<file path="config.mk">
export PLATFORM = asap7
export DESIGN_NAME = pipe_stage_skid
export DESIGN_NICKNAME = d
export VERILOG_FILES = /design/src/rtl/pipe_stage_skid_pkg.sv /design/src/rtl/pipe_slot.sv /design/src/rtl/pipe_stage_skid.sv
export SDC_FILE = /design/constraint.sdc
export NUM_CORES = 1
export LEC_CHECK = 0
export BUFFER_PORTS_ARGS = -buffer_cell BUFx4_ASAP7_75t_R
export CAP_MARGIN = 10
export CORE_MARGIN = 0.5
export CORE_UTILIZATION = 40
export CORNER = TC
export CTS_CLUSTER_SIZE = 40
export DETAILED_ROUTE_END_ITERATION = 16
export PLACE_DENSITY = 0.63
export SLEW_MARGIN = 10
export SYNTH_ARGS = -nofsm -noshare
export SYNTH_HDL_FRONTEND = slang
export SYNTH_HIERARCHICAL = 1
export SYNTH_MINIMUM_KEEP_SIZE = 0
export SYNTH_SLANG_ARGS = --single-unit
</file>
<file path="constraint.sdc">
# times in ps, capacitances in fF
create_clock -name clk -period 240 [get_ports clk]
set_input_delay 24 -clock clk [delete_from_list [all_inputs] [get_ports clk]]
set_output_delay 24 -clock clk [all_outputs]
set_load 0.5 [all_outputs]
</file>
<file path="src/rtl/pipe_stage_skid_pkg.sv">
// Shared definitions for the skid-buffered pipeline stage.
//   OCC_W     : width of the occupancy output (holds 0..2).
//   PIPE_NOP  : instruction NOP encoding, the usual FLUSH_VALUE for IF/ID.
//   occ_e     : named occupancy states used by the stage control logic.
//   occ_of()  : maps the two slot valid bits onto an occ_e.
package pipe_stage_skid_pkg;

  localparam int          OCC_W    = 2;
  localparam logic [31:0] PIPE_NOP = 32'h0000_0013;  // addi x0, x0, 0

  typedef enum logic [OCC_W-1:0] {
    OCC_EMPTY = 2'd0,
    OCC_ONE   = 2'd1,
    OCC_FULL  = 2'd2
  } occ_e;

  // The skid slot is only ever filled while main is full, so the sum is 0..2.
  function automatic occ_e occ_of(input logic main_v, input logic skid_v);
    logic [OCC_W-1:0] sum;
    sum = {1'b0, main_v} + {1'b0, skid_v};
    return occ_e'(sum);
  endfunction

endpackage

</file>
<file path="src/rtl/pipe_slot.sv">
// One pipeline holding slot: a WIDTH-bit data register plus its valid bit.
// Ports:
//   clk, rst : rising-edge clock, asynchronous active-low reset.
//   load     : capture d and mark valid.
//   unload   : mark empty, keep the data (the output holds its last value).
//   clear    : mark empty and force data to CLEAR_VALUE; beats load/unload.
//   d        : data to capture.
//   valid, q : slot contents.
module pipe_slot #(
  parameter int               WIDTH       = 32,
  parameter logic [WIDTH-1:0] RESET_VALUE = '0,
  parameter logic [WIDTH-1:0] CLEAR_VALUE = '0
) (
  input  logic             clk,
  input  logic             rst,
  input  logic             load,
  input  logic             unload,
  input  logic             clear,
  input  logic [WIDTH-1:0] d,
  output logic             valid,
  output logic [WIDTH-1:0] q
);

  // NOTE: state registers use non-blocking assignments so every flop samples
  // pre-edge values regardless of process evaluation order.
  always_ff @(posedge clk or negedge rst) begin
    if (!rst) begin
      valid <= 1'b0;
      // NOTE: the data register is reset too, because out_data has a defined
      // post-reset value; a plain storage array would not need this.
      q     <= RESET_VALUE;
    end else if (clear) begin
      valid <= 1'b0;
      q     <= CLEAR_VALUE;
    end else if (load) begin
      valid <= 1'b1;
      q     <= d;
    end else if (unload) begin
      valid <= 1'b0;
    end
  end

endmodule

</file>
<file path="src/rtl/pipe_stage_skid.sv">
// Pipeline stage register with valid/ready handshake and a 2-entry skid
// buffer. Full throughput under back-pressure; in_ready comes straight from
// a flop so there is no combinational path from out_ready to in_ready.
// Ports:
//   clk, rst            : rising-edge clock, asynchronous active-low reset.
//   in_valid/in_ready   : producer handshake; in_data is its payload.
//   flush               : synchronous clear; out_data becomes FLUSH_VALUE.
//   out_valid/out_ready : consumer handshake; out_data is the head payload.
//   occupancy           : number of entries held (0..2).
module pipe_stage_skid
  import pipe_stage_skid_pkg::*;
#(
  parameter int               WIDTH       = 32,
  parameter logic [WIDTH-1:0] FLUSH_VALUE = '0,
  parameter logic [WIDTH-1:0] RESET_VALUE = '0
) (
  input  logic             clk,
  input  logic             rst,
  input  logic             in_valid,
  output logic             in_ready,
  input  logic [WIDTH-1:0] in_data,
  input  logic             flush,
  output logic             out_valid,
  input  logic             out_ready,
  output logic [WIDTH-1:0] out_data,
  output logic [OCC_W-1:0] occupancy
);

  logic             main_v, skid_v;
  logic [WIDTH-1:0] main_q, skid_q;
  logic [WIDTH-1:0] main_d;
  logic             accept, pop;
  logic             main_load, main_from_skid, main_unload;
  logic             skid_load, skid_unload;
  occ_e             occ;

  // The skid slot is empty exactly when the stage can take another word, so
  // its valid flop doubles as the registered in_ready.
  assign in_ready  = ~skid_v;
  assign out_valid = main_v;
  assign out_data  = main_q;
  assign occ       = occ_of(main_v, skid_v);
  assign occupancy = occ;

  assign accept = in_valid & in_ready;
  assign pop    = main_v & out_ready;

  // NOTE: every output of this block gets a default first, so no path leaves
  // a signal unassigned and no latch is inferred.
  always_comb begin
    main_load      = 1'b0;
    main_from_skid = 1'b0;
    main_unload    = 1'b0;
    skid_load      = 1'b0;
    skid_unload    = 1'b0;
    case (occ)
      OCC_EMPTY: main_load = accept;
      OCC_ONE: begin
        if (pop) begin
          main_load   = accept;
          main_unload = ~accept;
        end else begin
          // Consumer stalled: park the new word behind main.
          skid_load = accept;
        end
      end
      OCC_FULL: begin
        // in_ready is low here, so only a pop can move data: skid -> main.
        if (pop) begin
          main_load      = 1'b1;
          main_from_skid = 1'b1;
          skid_unload    = 1'b1;
        end
      end
      default: ;
    endcase
  end

  assign main_d = main_from_skid ? skid_q : in_data;

  pipe_slot #(
    .WIDTH      (WIDTH),
    .RESET_VALUE(RESET_VALUE),
    .CLEAR_VALUE(FLUSH_VALUE)
  ) u_main (
    .clk   (clk),
    .rst   (rst),
    .load  (main_load),
    .unload(main_unload),
    .clear (flush),
    .d     (main_d),
    .valid (main_v),
    .q     (main_q)
  );

  // Skid data is never observable while empty, so its clear value is moot.
  pipe_slot #(
    .WIDTH      (WIDTH),
    .RESET_VALUE(RESET_VALUE),
    .CLEAR_VALUE(RESET_VALUE)
  ) u_skid (
    .clk   (clk),
    .rst   (rst),
    .load  (skid_load),
    .unload(skid_unload),
    .clear (flush),
    .d     (in_data),
    .valid (skid_v),
    .q     (skid_q)
  );

endmodule

</file>
==> summary.txt, run 1 <==
Run status
  • Outcome: finished, violations left
  • Failing checks: hold timing, setup timing

Global routing
  • Tot GR Track Use: 0.0823
  • Remaining global-route overflow: 0
  • First-pass GRT wire length: between 1500 and 2000 um
  • Vias in the first global route: ~3700
  • Largest net degree at the start of global routing: 67

Worst setup path
  • Crit path capture type: flop
  • Worst flop-to-flop path endpoint: u_main/q[1]
  • CP Launch Type: flop
  • Max Fanout on Critical Path: 9
  • CP required: roughly 280 ps
  • Worst Setup Path Type: reg -> reg
  • R2r setup slk: -15 ps
  • Crit path DAT: 298 ps
  • R2R cell count: 9
  • R2R Path Start: u_skid/valid

STA
  • Fmax: 3.93 GHz
  • Endpoints failing setup: 62
  • Period utilization: 1.06
  • RSZ-0062 raised after global routing: true
  • Setup Skew: ~3 ps
  • Final worst slack: -14.7 ps
  • Minimum clock period: roughly 250 ps
  • Fin. max-slew vios: 0
  • Worst relative slew slack: 0.442
  • Hold_ws: -5.13 ps
  • Final TNS setup: -554 ps
  • Hold Fails Final Rpt: 3
  • Slew @ Worst Pin: 178 ps

Synth
  • Seq/Total Area, Yosys: 0.432
  • Share of the synthesized area in the top cell type: 0.432
  • Post-Synthesis Cells: approximately 430
  • Synth area leader: DFFASRHQNx1
  • Mapped Area: about 58 um^2
  • Average size of a mapped cell: ~0.13 um^2
  • Number of distinct library cells after synthesis: 17
  • Yosys warning count: 34
  • Area contributors post-synth: DFFASRHQNx1 43%, OA21x2 12%, AND2x2 11%
  • #FFs+latches synth: 66

Finish
  • Diodes inserted: 0
  • Most frequent cells in the layout: 79 x BUFx4, 68 x INVx1, 67 x OA21x2
  • Area Overhead vs Synth: 27.9%
  • Fraction of layout cells with a size suffix above 1: 0.503
  • # fillers: slightly below 800
  • Commonest non-fill, non-tap cell in the layout: BUFx4
  • Nets: ~620

Drt
  • Drt first pass iters: 3
  • Routed len/inst: 1.58 um
  • DRT iter0 DRCs: 55
  • Via count: 3865
  • Vias per cell: 5.73
  • Routed Antenna Nets: 0
  • Final Routed Wirelength: around 1100 um
  • DR DRC count: 0

Placed design
  • Placer congestion estimate: between 0.5 and 0.6
  • IO Port Bufs: 72
  • HPWL Detailed: around 700 um
  • Pre-CTS setup slack: -10.9 ps

CTS
  • Worst-Skew Late Latency: approximately 61 ps
  • CTS tree: done
  • Root buffer cell: BUFx4
  • Clock-pin slew on the worst setup and hold paths: approximately 20 ps
  • Max Buffers Root-to-Sink: 2
  • CTS H-tree depth: 3
  • Clk sinks: between 60 and 70
  • CTS Buf Count: 9

Power and ir drop
  • Pwr Total: ~0.68 mW
  • Max IR drop VDD: approximately 2.7 mV
  • Power per cell area: 9150 nW/um^2
  • Static Leak: about 68 nW

Die
  • CORE AREA: 142 um^2
  • Chip Width: 13.0 um
  • Die Footprint: 170 um^2
  • FP Rows: between 40 and 50
  • Io pins: 73
  • Die height: 13.0 um
  • Initial core utilization: 0.406

Flow run
  • Max_cap viols: 0

Hold path
  • Hold crit path type: in -> async
[registers in the layout, indices dropped and copies added (netlist names)]
register	cells
u_main/q	32
u_skid/q	32
u_main/valid	1
u_skid/valid	1
[critical path, stage by stage (launching register included)]
cell	delay, ps
DFFASRHQNx1	66
INVx2	19
AND2x4	24
NAND2x2	12
INVx4	15
BUFx12f	21
AND2x2	20
AO21x1	17
AND2x4	19
OA21x2	20
[area by class of cell]
type | instances | area [um^2] | share of cell area
Tie cell | 66 | 2.89 | 0.0390
Multi-Input combinational cell | 267 | 27.0 | 0.365
Timing Repair Buffer | 100 | 11.3 | 0.153
Sequential cell | 66 | 25.0 | 0.338
Inverter | 72 | 3.24 | 0.0437
Tap cell | 88 | 2.57 | 0.0347
Clock buffer | 16 | 2.00 | 0.0270
[cell usage after synthesis (all sizes together)]
cell,number
TIEHI,2
NOR2,66
AND2,97
OA21,67
DFFASRHQN,66
AOI22,1
BUF,26
NAND2,1
AO21,32
XOR2,1
AND4,2
INV,72
[through the flow]
step                area [um^2]  utilization  std cells  hold WS [ps]
floorplan                  60.8            -        497          2.84
global placement           70.0        0.491        653          61.0
detailed placement         70.0        0.491        653          60.2
CTS                        73.7        0.518        675          5.97
global route               74.1        0.520        675         0.729
finish                     74.1        0.520        675         -5.13
[power breakdown]
part / leakage, nW / switching [mW] / internal [mW] / total (mW)
combinational: 56.0 / 0.0768 / 0.102 / 0.179
sequential: 9.75 / 0.0132 / 0.221 / 0.234
clock: 2.54 / 0.113 / 0.151 / 0.264
total: 68.2 / 0.203 / 0.475 / 0.678
[cells by family (layout without fill, tap and decap cells)]
group	after synthesis	count (layout)	share of synthesized area
flops	66	66	0.432
simple gates	166	166	0.274
compound gates	100	100	0.171
buf+inv	98	188	0.119
xor+xnor	1	1	0.00277
other cells	2	66	0.00151
[what timing repair did]
item,in CTS,in global routing
endpoints found under the hold margin,49,0
gates cloned,2,0
resized for setup,25,7
setup endpoints to repair,62,66
setup buffers,3,0
hold buffers,1,0
pin swaps,16,3
[worst max-delay path by stage]
stage	from	end	slack, ps	depth (start not counted)
after global routing	u_main/valid	u_main/q[2]	-23	9
after detailed placement	u_main/valid	u_main/q[1]	-11	9
after CTS	u_skid/valid	u_main/q[2]	-13	9
after global placement	u_skid/valid	u_main/q[27]	-9	9
after floorplan	u_main/valid	u_main/q[1]	-13	9
final	u_skid/valid	u_main/q[1]	-15	9
[layer usage]
metal | track usage | up-vias | wire length, um
M1 | - | 1539 | -
M6 | 0 | 0 | 0
M5 | 0.0300 | 0 | 36
M7 | 0 | - | 0
M4 | 0.0185 | 50 | 62
M3 | 0.162 | 168 | 510
M2 | 0.193 | 2108 | 457
Note: power is estimated with default switching activity, not from simulation.
==> inputs of run 2 (changes only) <==
--- a/config.mk
+++ b/config.mk
@@ -10,6 +10,7 @@
 export CORE_MARGIN = 0.5
 export CORE_UTILIZATION = 40
 export CORNER = TC
+export CTS_BUF_LIST = BUFx4_ASAP7_75t_R BUFx8_ASAP7_75t_R
 export CTS_CLUSTER_SIZE = 40
 export DETAILED_ROUTE_END_ITERATION = 16
 export PLACE_DENSITY = 0.63
==> run 2 against run 1 <==
The run still ends with hold timing, setup timing unresolved. First-iteration DRC count shrank 44%. Maximum frequency fell by 0.68%. Final area fell by 0.24%. Wire length fell by 0.38%. Global-route usage about the same. Final cell count unchanged. Clock power shrank 10%. Sequential power barely moved. Sequential share of layout area rose by 0.080 points.
==> summary.txt, run 2 (synthesized netlist as in run 1, its figures left out) <==
Placed design
  • Placer congestion estimate: 0.532 (unchanged)
  • Placed Cells: 653 (unchanged)
  • HPWL Detailed: 681 um (unchanged)
  • Dpl cell area: 70.0 um^2 (unchanged)
  • IO Port Bufs: 72 (unchanged)

STA
  • Fin. max-slew vios: 0 (unchanged)
  • Final worst slack: -16.4 ps (was -14.7 ps)
  • Minimum clock period: 256 ps (was 255 ps)
  • Setup Skew: 3.51 ps (was 3.02 ps)
  • Endpoints failing setup: 58 (was 62)
  • Hold_ws: -5.41 ps (was -5.13 ps)
  • Slew @ Worst Pin: 181 ps (was 178 ps)
  • Fmax: 3.90 GHz (was 3.93 GHz)
  • Final TNS setup: -571 ps (was -554 ps)
  • Period utilization: 1.07 (was 1.06)
  • RSZ-0062 raised after global routing: true (unchanged)
  • Hold Fails Final Rpt: 3 (unchanged)
  • Worst relative slew slack: 0.434 (was 0.442)

Die
  • Chip Width: 13.0 um (unchanged)
  • FP Rows: 44 (unchanged)
  • Die Footprint: 170 um^2 (unchanged)
  • Io pins: 73 (unchanged)
  • CORE AREA: 142 um^2 (unchanged)
  • Initial core utilization: 0.406 (unchanged)
  • Die height: 13.0 um (unchanged)

Global routing
  • First-pass GRT wire length: 1750 um (about the same)
  • Largest net degree at the start of global routing: 67 (unchanged)
  • Tot GR Track Use: 0.0821 (was 0.0823)
  • Remaining global-route overflow: 0 (unchanged)
  • Vias in the first global route: 3734 (was 3712)

Hold path
  • Hold crit path type: in -> async (unchanged)

Power and ir drop
  • Static Leak: 68.0 nW (was 68.2 nW)
  • Switching power: 0.202 mW (was 0.203 mW)
  • Max IR drop VDD: 2.39 mV (was 2.70 mV)
  • Sequential share of power: 0.360 (was 0.346)
  • Internal power: 0.449 mW (was 0.475 mW)
  • Power per cell area: 8800 nW/um^2 (was 9150 nW/um^2)
  • Logic pwr share: 0.275 (was 0.264)
  • Pwr Total: 0.650 mW (was 0.678 mW)
  • Sw Share: 0.310 (was 0.299)
  • Part of the power in the clock network: 0.364 (was 0.390)

Drt
  • Via count: 3867 (was 3865)
  • Vias per cell: 5.73 (about the same)
  • Routed len/inst: 1.57 um (was 1.58 um)
  • WL M4: 60 um (was 62 um)
  • Final Routed Wirelength: 1060 um (was 1070 um)
  • M3 Routed Length: 511 um (was 510 um)
  • Drt first pass iters: 2 (was 3)
  • M2 wire length: 456 um (was 457 um)
  • DRT iter0 DRCs: 31 (was 55)
  • Routed Antenna Nets: 0 (unchanged)
  • DR DRC count: 0 (unchanged)

Finish
  • Fraction of layout cells with a size suffix above 1: 0.503 (unchanged)
  • Commonest non-fill, non-tap cell in the layout: BUFx4 (unchanged)
  • Largest regs: u_main/q (32), u_skid/q (32) (unchanged)
  • Diodes inserted: 0 (unchanged)
  • Register area: 25.0 um^2 (unchanged)
  • Post-Layout Cell Count: 675 (unchanged)
  • Nets: 619 (unchanged)
  • Area of the multi-input gates: 27.1 um^2 (was 27.0 um^2)
  • Area Overhead vs Synth: 27.6% (was 27.9%)
  • Most frequent cells in the layout: 81 x BUFx4, 68 x INVx1, 67 x OA21x2 (was 79 x BUFx4, 68 x INVx1, 67 x OA21x2)
  • # fillers: 784 (was 783)
  • Final instance area: 73.9 um^2 (was 74.1 um^2)

Worst setup path
  • R2r setup slk: -16 ps (was -15 ps)
  • R2R Path Start: u_skid/valid (unchanged)
  • Crit path capture type: flop (unchanged)
  • Worst flop-to-flop path endpoint: u_main/q[2] (was u_main/q[1])
  • Max Fanout on Critical Path: 9 (unchanged)
  • CP Launch Type: flop (unchanged)
  • CP required: 283 ps (was 284 ps)
  • R2R cell count: 9 (unchanged)
  • Worst Setup Path Type: reg -> reg (unchanged)
  • Crit path DAT: 299 ps (was 298 ps)

CTS
  • Clock-pin slew on the worst setup and hold paths: 20 ps (about the same)
  • CTS H-tree depth: 3 (unchanged)
  • CTS Buf Count: 9 (unchanged)
  • CTS tree: done (unchanged)
  • Root buffer cell: BUFx4 (unchanged)
  • Worst-Skew Late Latency: 61 ps (about the same)
  • Max Buffers Root-to-Sink: 2 (unchanged)
  • Clk sinks: 66 (unchanged)

Run status
  • Failing checks: hold timing, setup timing (unchanged)
  • Outcome: finished, violations left (unchanged)

Flow run
  • Max_cap viols: 0 (unchanged)
run 2: what timing repair did:
| action | CTS | global route |
|---|---|---|
| endpoints found under the hold margin | 47 | 0 |
| hold buffers | 1 | 0 |
| setup endpoints to repair | 63 | 66 |
| pin swaps | 18 | 2 |
| cloned | 2 | 0 |
| resized for setup | 29 | 4 |
| setup buffers | 3 | 0 |
run 2: stage by stage:
stage | util | setup WS (ps)
2_1_floorplan | - | -12.8
3_3_place_gp | 0.491 | -9.29
3_5_place_dp | 0.491 | -10.9
4_1_cts | 0.517 | -13.7
5_1_grt | 0.519 | -23.6
6_report | 0.519 | -16.4
run 2: worst max-delay path: stages (launching register included):
cell	delay, ps
DFFASRHQNx1	67
INVx2	20
AND2x4	24
NAND2x2	12
INVx4	16
BUFx12f	21
AND2x2	20
AO21x1	17
AND2x4	19
OA21x2	20
run 2: power groups by stage:
| stage | clock, mW | sequential (mW) | combinational, mW |
|---|---|---|---|
| after floorplan | 0 | 0.239 | 0.120 |
| after global placement | 0 | 0.240 | 0.174 |
| after detailed placement | 0 | 0.241 | 0.174 |
| after CTS | 0.240 | 0.235 | 0.180 |
| after global routing | 0.250 | 0.236 | 0.189 |
| final | 0.237 | 0.234 | 0.179 |
run 2: area by class of cell:
cell class / instances / area share
sequential: 66 / 0.339
clock buffer: 14 / 0.0223
inverter: 72 / 0.0438
timing repair buffer: 100 / 0.153
tap: 88 / 0.0347
tie: 66 / 0.0391
multi-input combinational: 267 / 0.366
clock inverter: 2 / 0.00158
run 2: worst max-delay path by stage:
stage                             from            to  slack [ps]  cells after the start
after floorplan           u_main/valid   u_main/q[1]         -13                      9
after global placement    u_skid/valid  u_main/q[27]          -9                      9
after detailed placement  u_main/valid   u_main/q[1]         -11                      9
after CTS                 u_skid/valid   u_main/q[2]         -14                      9
after global routing      u_main/valid   u_main/q[2]         -24                      9
final                     u_skid/valid   u_main/q[2]         -16                      9
run 2: routing by layer:
metal / share of wire / track usage
M7: 0 / 0
M6: 0 / 0
M5: 0.032 / 0.0284
M4: 0.056 / 0.0185
M3: 0.48 / 0.163
M2: 0.43 / 0.191
==> inputs of run 3 (changes only) <==
--- a/config.mk
+++ b/config.mk
@@ -13,6 +13,7 @@
 export CTS_BUF_LIST = BUFx4_ASAP7_75t_R BUFx8_ASAP7_75t_R
 export CTS_CLUSTER_SIZE = 40
 export DETAILED_ROUTE_END_ITERATION = 16
+export MAX_ROUTING_LAYER = M5
 export PLACE_DENSITY = 0.63
 export SLEW_MARGIN = 10
 export SYNTH_ARGS = -nofsm -noshare
==> run 3 against run 2 <==
The flow still finishes with violations (hold timing, setup timing). Maximum frequency up 0.43%. Worst setup slack better by 1.1 ps. Hold slack better by 2.1 ps. Final cell count up 0.30%. Global-route usage up 2.9 points. Power down 4.7%. Wire length up 3.9%.
==> summary.txt, run 3 (synthesized netlist as in run 1, its figures left out) <==
Drt
  • Routed len/inst: 1.63 um (was 1.57 um)
  • Drt first pass iters: 4 (was 2)
  • DRT iter0 DRCs: 61 (was 31)
  • DR DRC count: 0 (unchanged)
  • Vias per cell: 5.78 (was 5.73)
  • Via count: 3912 (was 3867)
  • Final Routed Wirelength: 1100 um (was 1060 um)
  • Routed Antenna Nets: 0 (unchanged)

Global routing
  • Remaining global-route overflow: 0 (unchanged)
  • Tot GR Track Use: 0.111 (was 0.0821)
  • Largest net degree at the start of global routing: 67 (unchanged)
  • First-pass GRT wire length: 1810 um (was 1750 um)
  • Vias in the first global route: 3949 (was 3734)

Power and ir drop
  • Static Leak: 71.3 nW (was 68.0 nW)
  • Power per cell area: 8260 nW/um^2 (was 8800 nW/um^2)
  • Pwr Total: 0.620 mW (was 0.650 mW)
  • Max IR drop VDD: 2.43 mV (was 2.39 mV)

CTS
  • Clock-pin slew on the worst setup and hold paths: 22 ps (was 20 ps)
  • Max Buffers Root-to-Sink: 2 (unchanged)
  • CTS Buf Count: 9 (unchanged)
  • Worst-Skew Late Latency: 61 ps (about the same)
  • Root buffer cell: BUFx4 (unchanged)
  • Clk sinks: 66 (unchanged)
  • CTS tree: done (unchanged)
  • CTS H-tree depth: 3 (unchanged)

STA
  • RSZ-0062 raised after global routing: true (unchanged)
  • Worst relative slew slack: 0.445 (was 0.434)
  • Fin. max-slew vios: 0 (unchanged)
  • Hold Fails Final Rpt: 1 (was 3)
  • Setup Skew: 3.65 ps (was 3.51 ps)
  • Minimum clock period: 255 ps (was 256 ps)
  • Period utilization: 1.06 (was 1.07)
  • Final TNS setup: -673 ps (was -571 ps)
  • Fmax: 3.92 GHz (was 3.90 GHz)
  • Hold_ws: -3.31 ps (was -5.41 ps)
  • Final worst slack: -15.3 ps (was -16.4 ps)
  • Endpoints failing setup: 65 (was 58)
  • Slew @ Worst Pin: 178 ps (was 181 ps)

Placed design
  • IO Port Bufs: 72 (unchanged)
  • HPWL Detailed: 690 um (was 681 um)
  • Placer congestion estimate: 0.539 (was 0.532)

Finish
  • Most frequent cells in the layout: 81 x BUFx4, 68 x INVx1, 67 x OA21x2 (unchanged)
  • Nets: 622 (was 619)
  • Diodes inserted: 0 (unchanged)
  • Largest regs: u_main/q (32), u_skid/q (32) (unchanged)
  • Area Overhead vs Synth: 29.7% (was 27.6%)
  • Fraction of layout cells with a size suffix above 1: 0.508 (was 0.503)
  • Commonest non-fill, non-tap cell in the layout: BUFx4 (unchanged)

Die
  • Die height: 13.0 um (unchanged)
  • Io pins: 73 (unchanged)
  • Initial core utilization: 0.406 (unchanged)
  • CORE AREA: 142 um^2 (unchanged)
  • Chip Width: 13.0 um (unchanged)
  • Die Footprint: 170 um^2 (unchanged)
  • FP Rows: 44 (unchanged)

Run status
  • Failing checks: hold timing, setup timing (unchanged)
  • Outcome: finished, violations left (unchanged)

Worst setup path
  • Worst Setup Path Type: reg -> reg (unchanged)
  • Crit path capture type: flop (unchanged)
  • Crit path DAT: 311 ps (was 299 ps)
  • CP Launch Type: flop (unchanged)
  • Max Fanout on Critical Path: 8 (was 9)
  • CP required: 296 ps (was 283 ps)

Hold path
  • Hold crit path type: in -> async (unchanged)

Flow run
  • Max_cap viols: 0 (unchanged)
run 3: timing repair:
action	in CTS	in global routing
setup endpoints to repair	56	66
pin swaps	26	16
hold buffers	1	0
hold endpoints to repair	56	0
gates cloned	5	0
resized for setup	51	9
setup buffers	5	0
run 3: stage by stage:
step / setup WS [ps] / util / cell area (um^2) / std cells
after global placement: -13.2 / 0.490 / 69.8 / 651
final: -15.3 / 0.527 / 75.1 / 677
after detailed placement: -17.1 / 0.490 / 69.8 / 651
after CTS: -13.0 / 0.523 / 74.5 / 677
after global routing: -20.8 / 0.527 / 75.1 / 677
after floorplan: -12.8 / - / 60.8 / 497
run 3: worst paths after layout:
kind,startpoint,to,slack (ps),cells after the start
worst min-delay path,rst,u_skid/q[1],-3,2
worst min register to register,u_skid/q[17],u_skid/q[17],79,2
min in group clk,in_data[5],u_skid/q[5],9,3
max in group asynchronous,rst,u_skid/q[23],192,2
worst max-delay path,u_skid/valid,u_main/q[27],-15,9
worst max register to register,u_skid/valid,u_main/q[27],-15,9
run 3: layout make-up:
cell class	count	area, um^2
fillers	770	67.3
multi-input cells	267	27.5
flip-flops and latches	66	25.0
repair buffers	103	12.5
inverters	72	3.25
tie cells	66	2.89
well taps	88	2.57
clock buffers	11	1.12
clock inverters	4	0.233
run 3: worst max-delay path, cell delays in order (launching register included):
cell	delay [ps]
DFFASRHQNx1	64
INVx2	17
AND2x4	25
NAND2x2	15
INVx4	16
BUFx12f	22
AND2x4	21
AO21x2	24
AND2x2	20
OA21x2	23
run 3: report_power, final:
part           internal [mW]  switching [mW]  leakage [nW]
logic                  0.107          0.0792          60.1
clock network         0.0860           0.113          1.52
registers              0.221          0.0133          9.75
total                  0.415           0.205          71.3
run 3: routing by layer:
metal / vias up / track usage / wire length (um)
M3: 171 / 0.174 / 539
M7: - / - / 0
M6: 0 / - / 0
M2: 2142 / 0.193 / 442
M4: 55 / 0.0181 / 76
M5: 0 / 0.0307 / 44
M1: 1544 / - / -
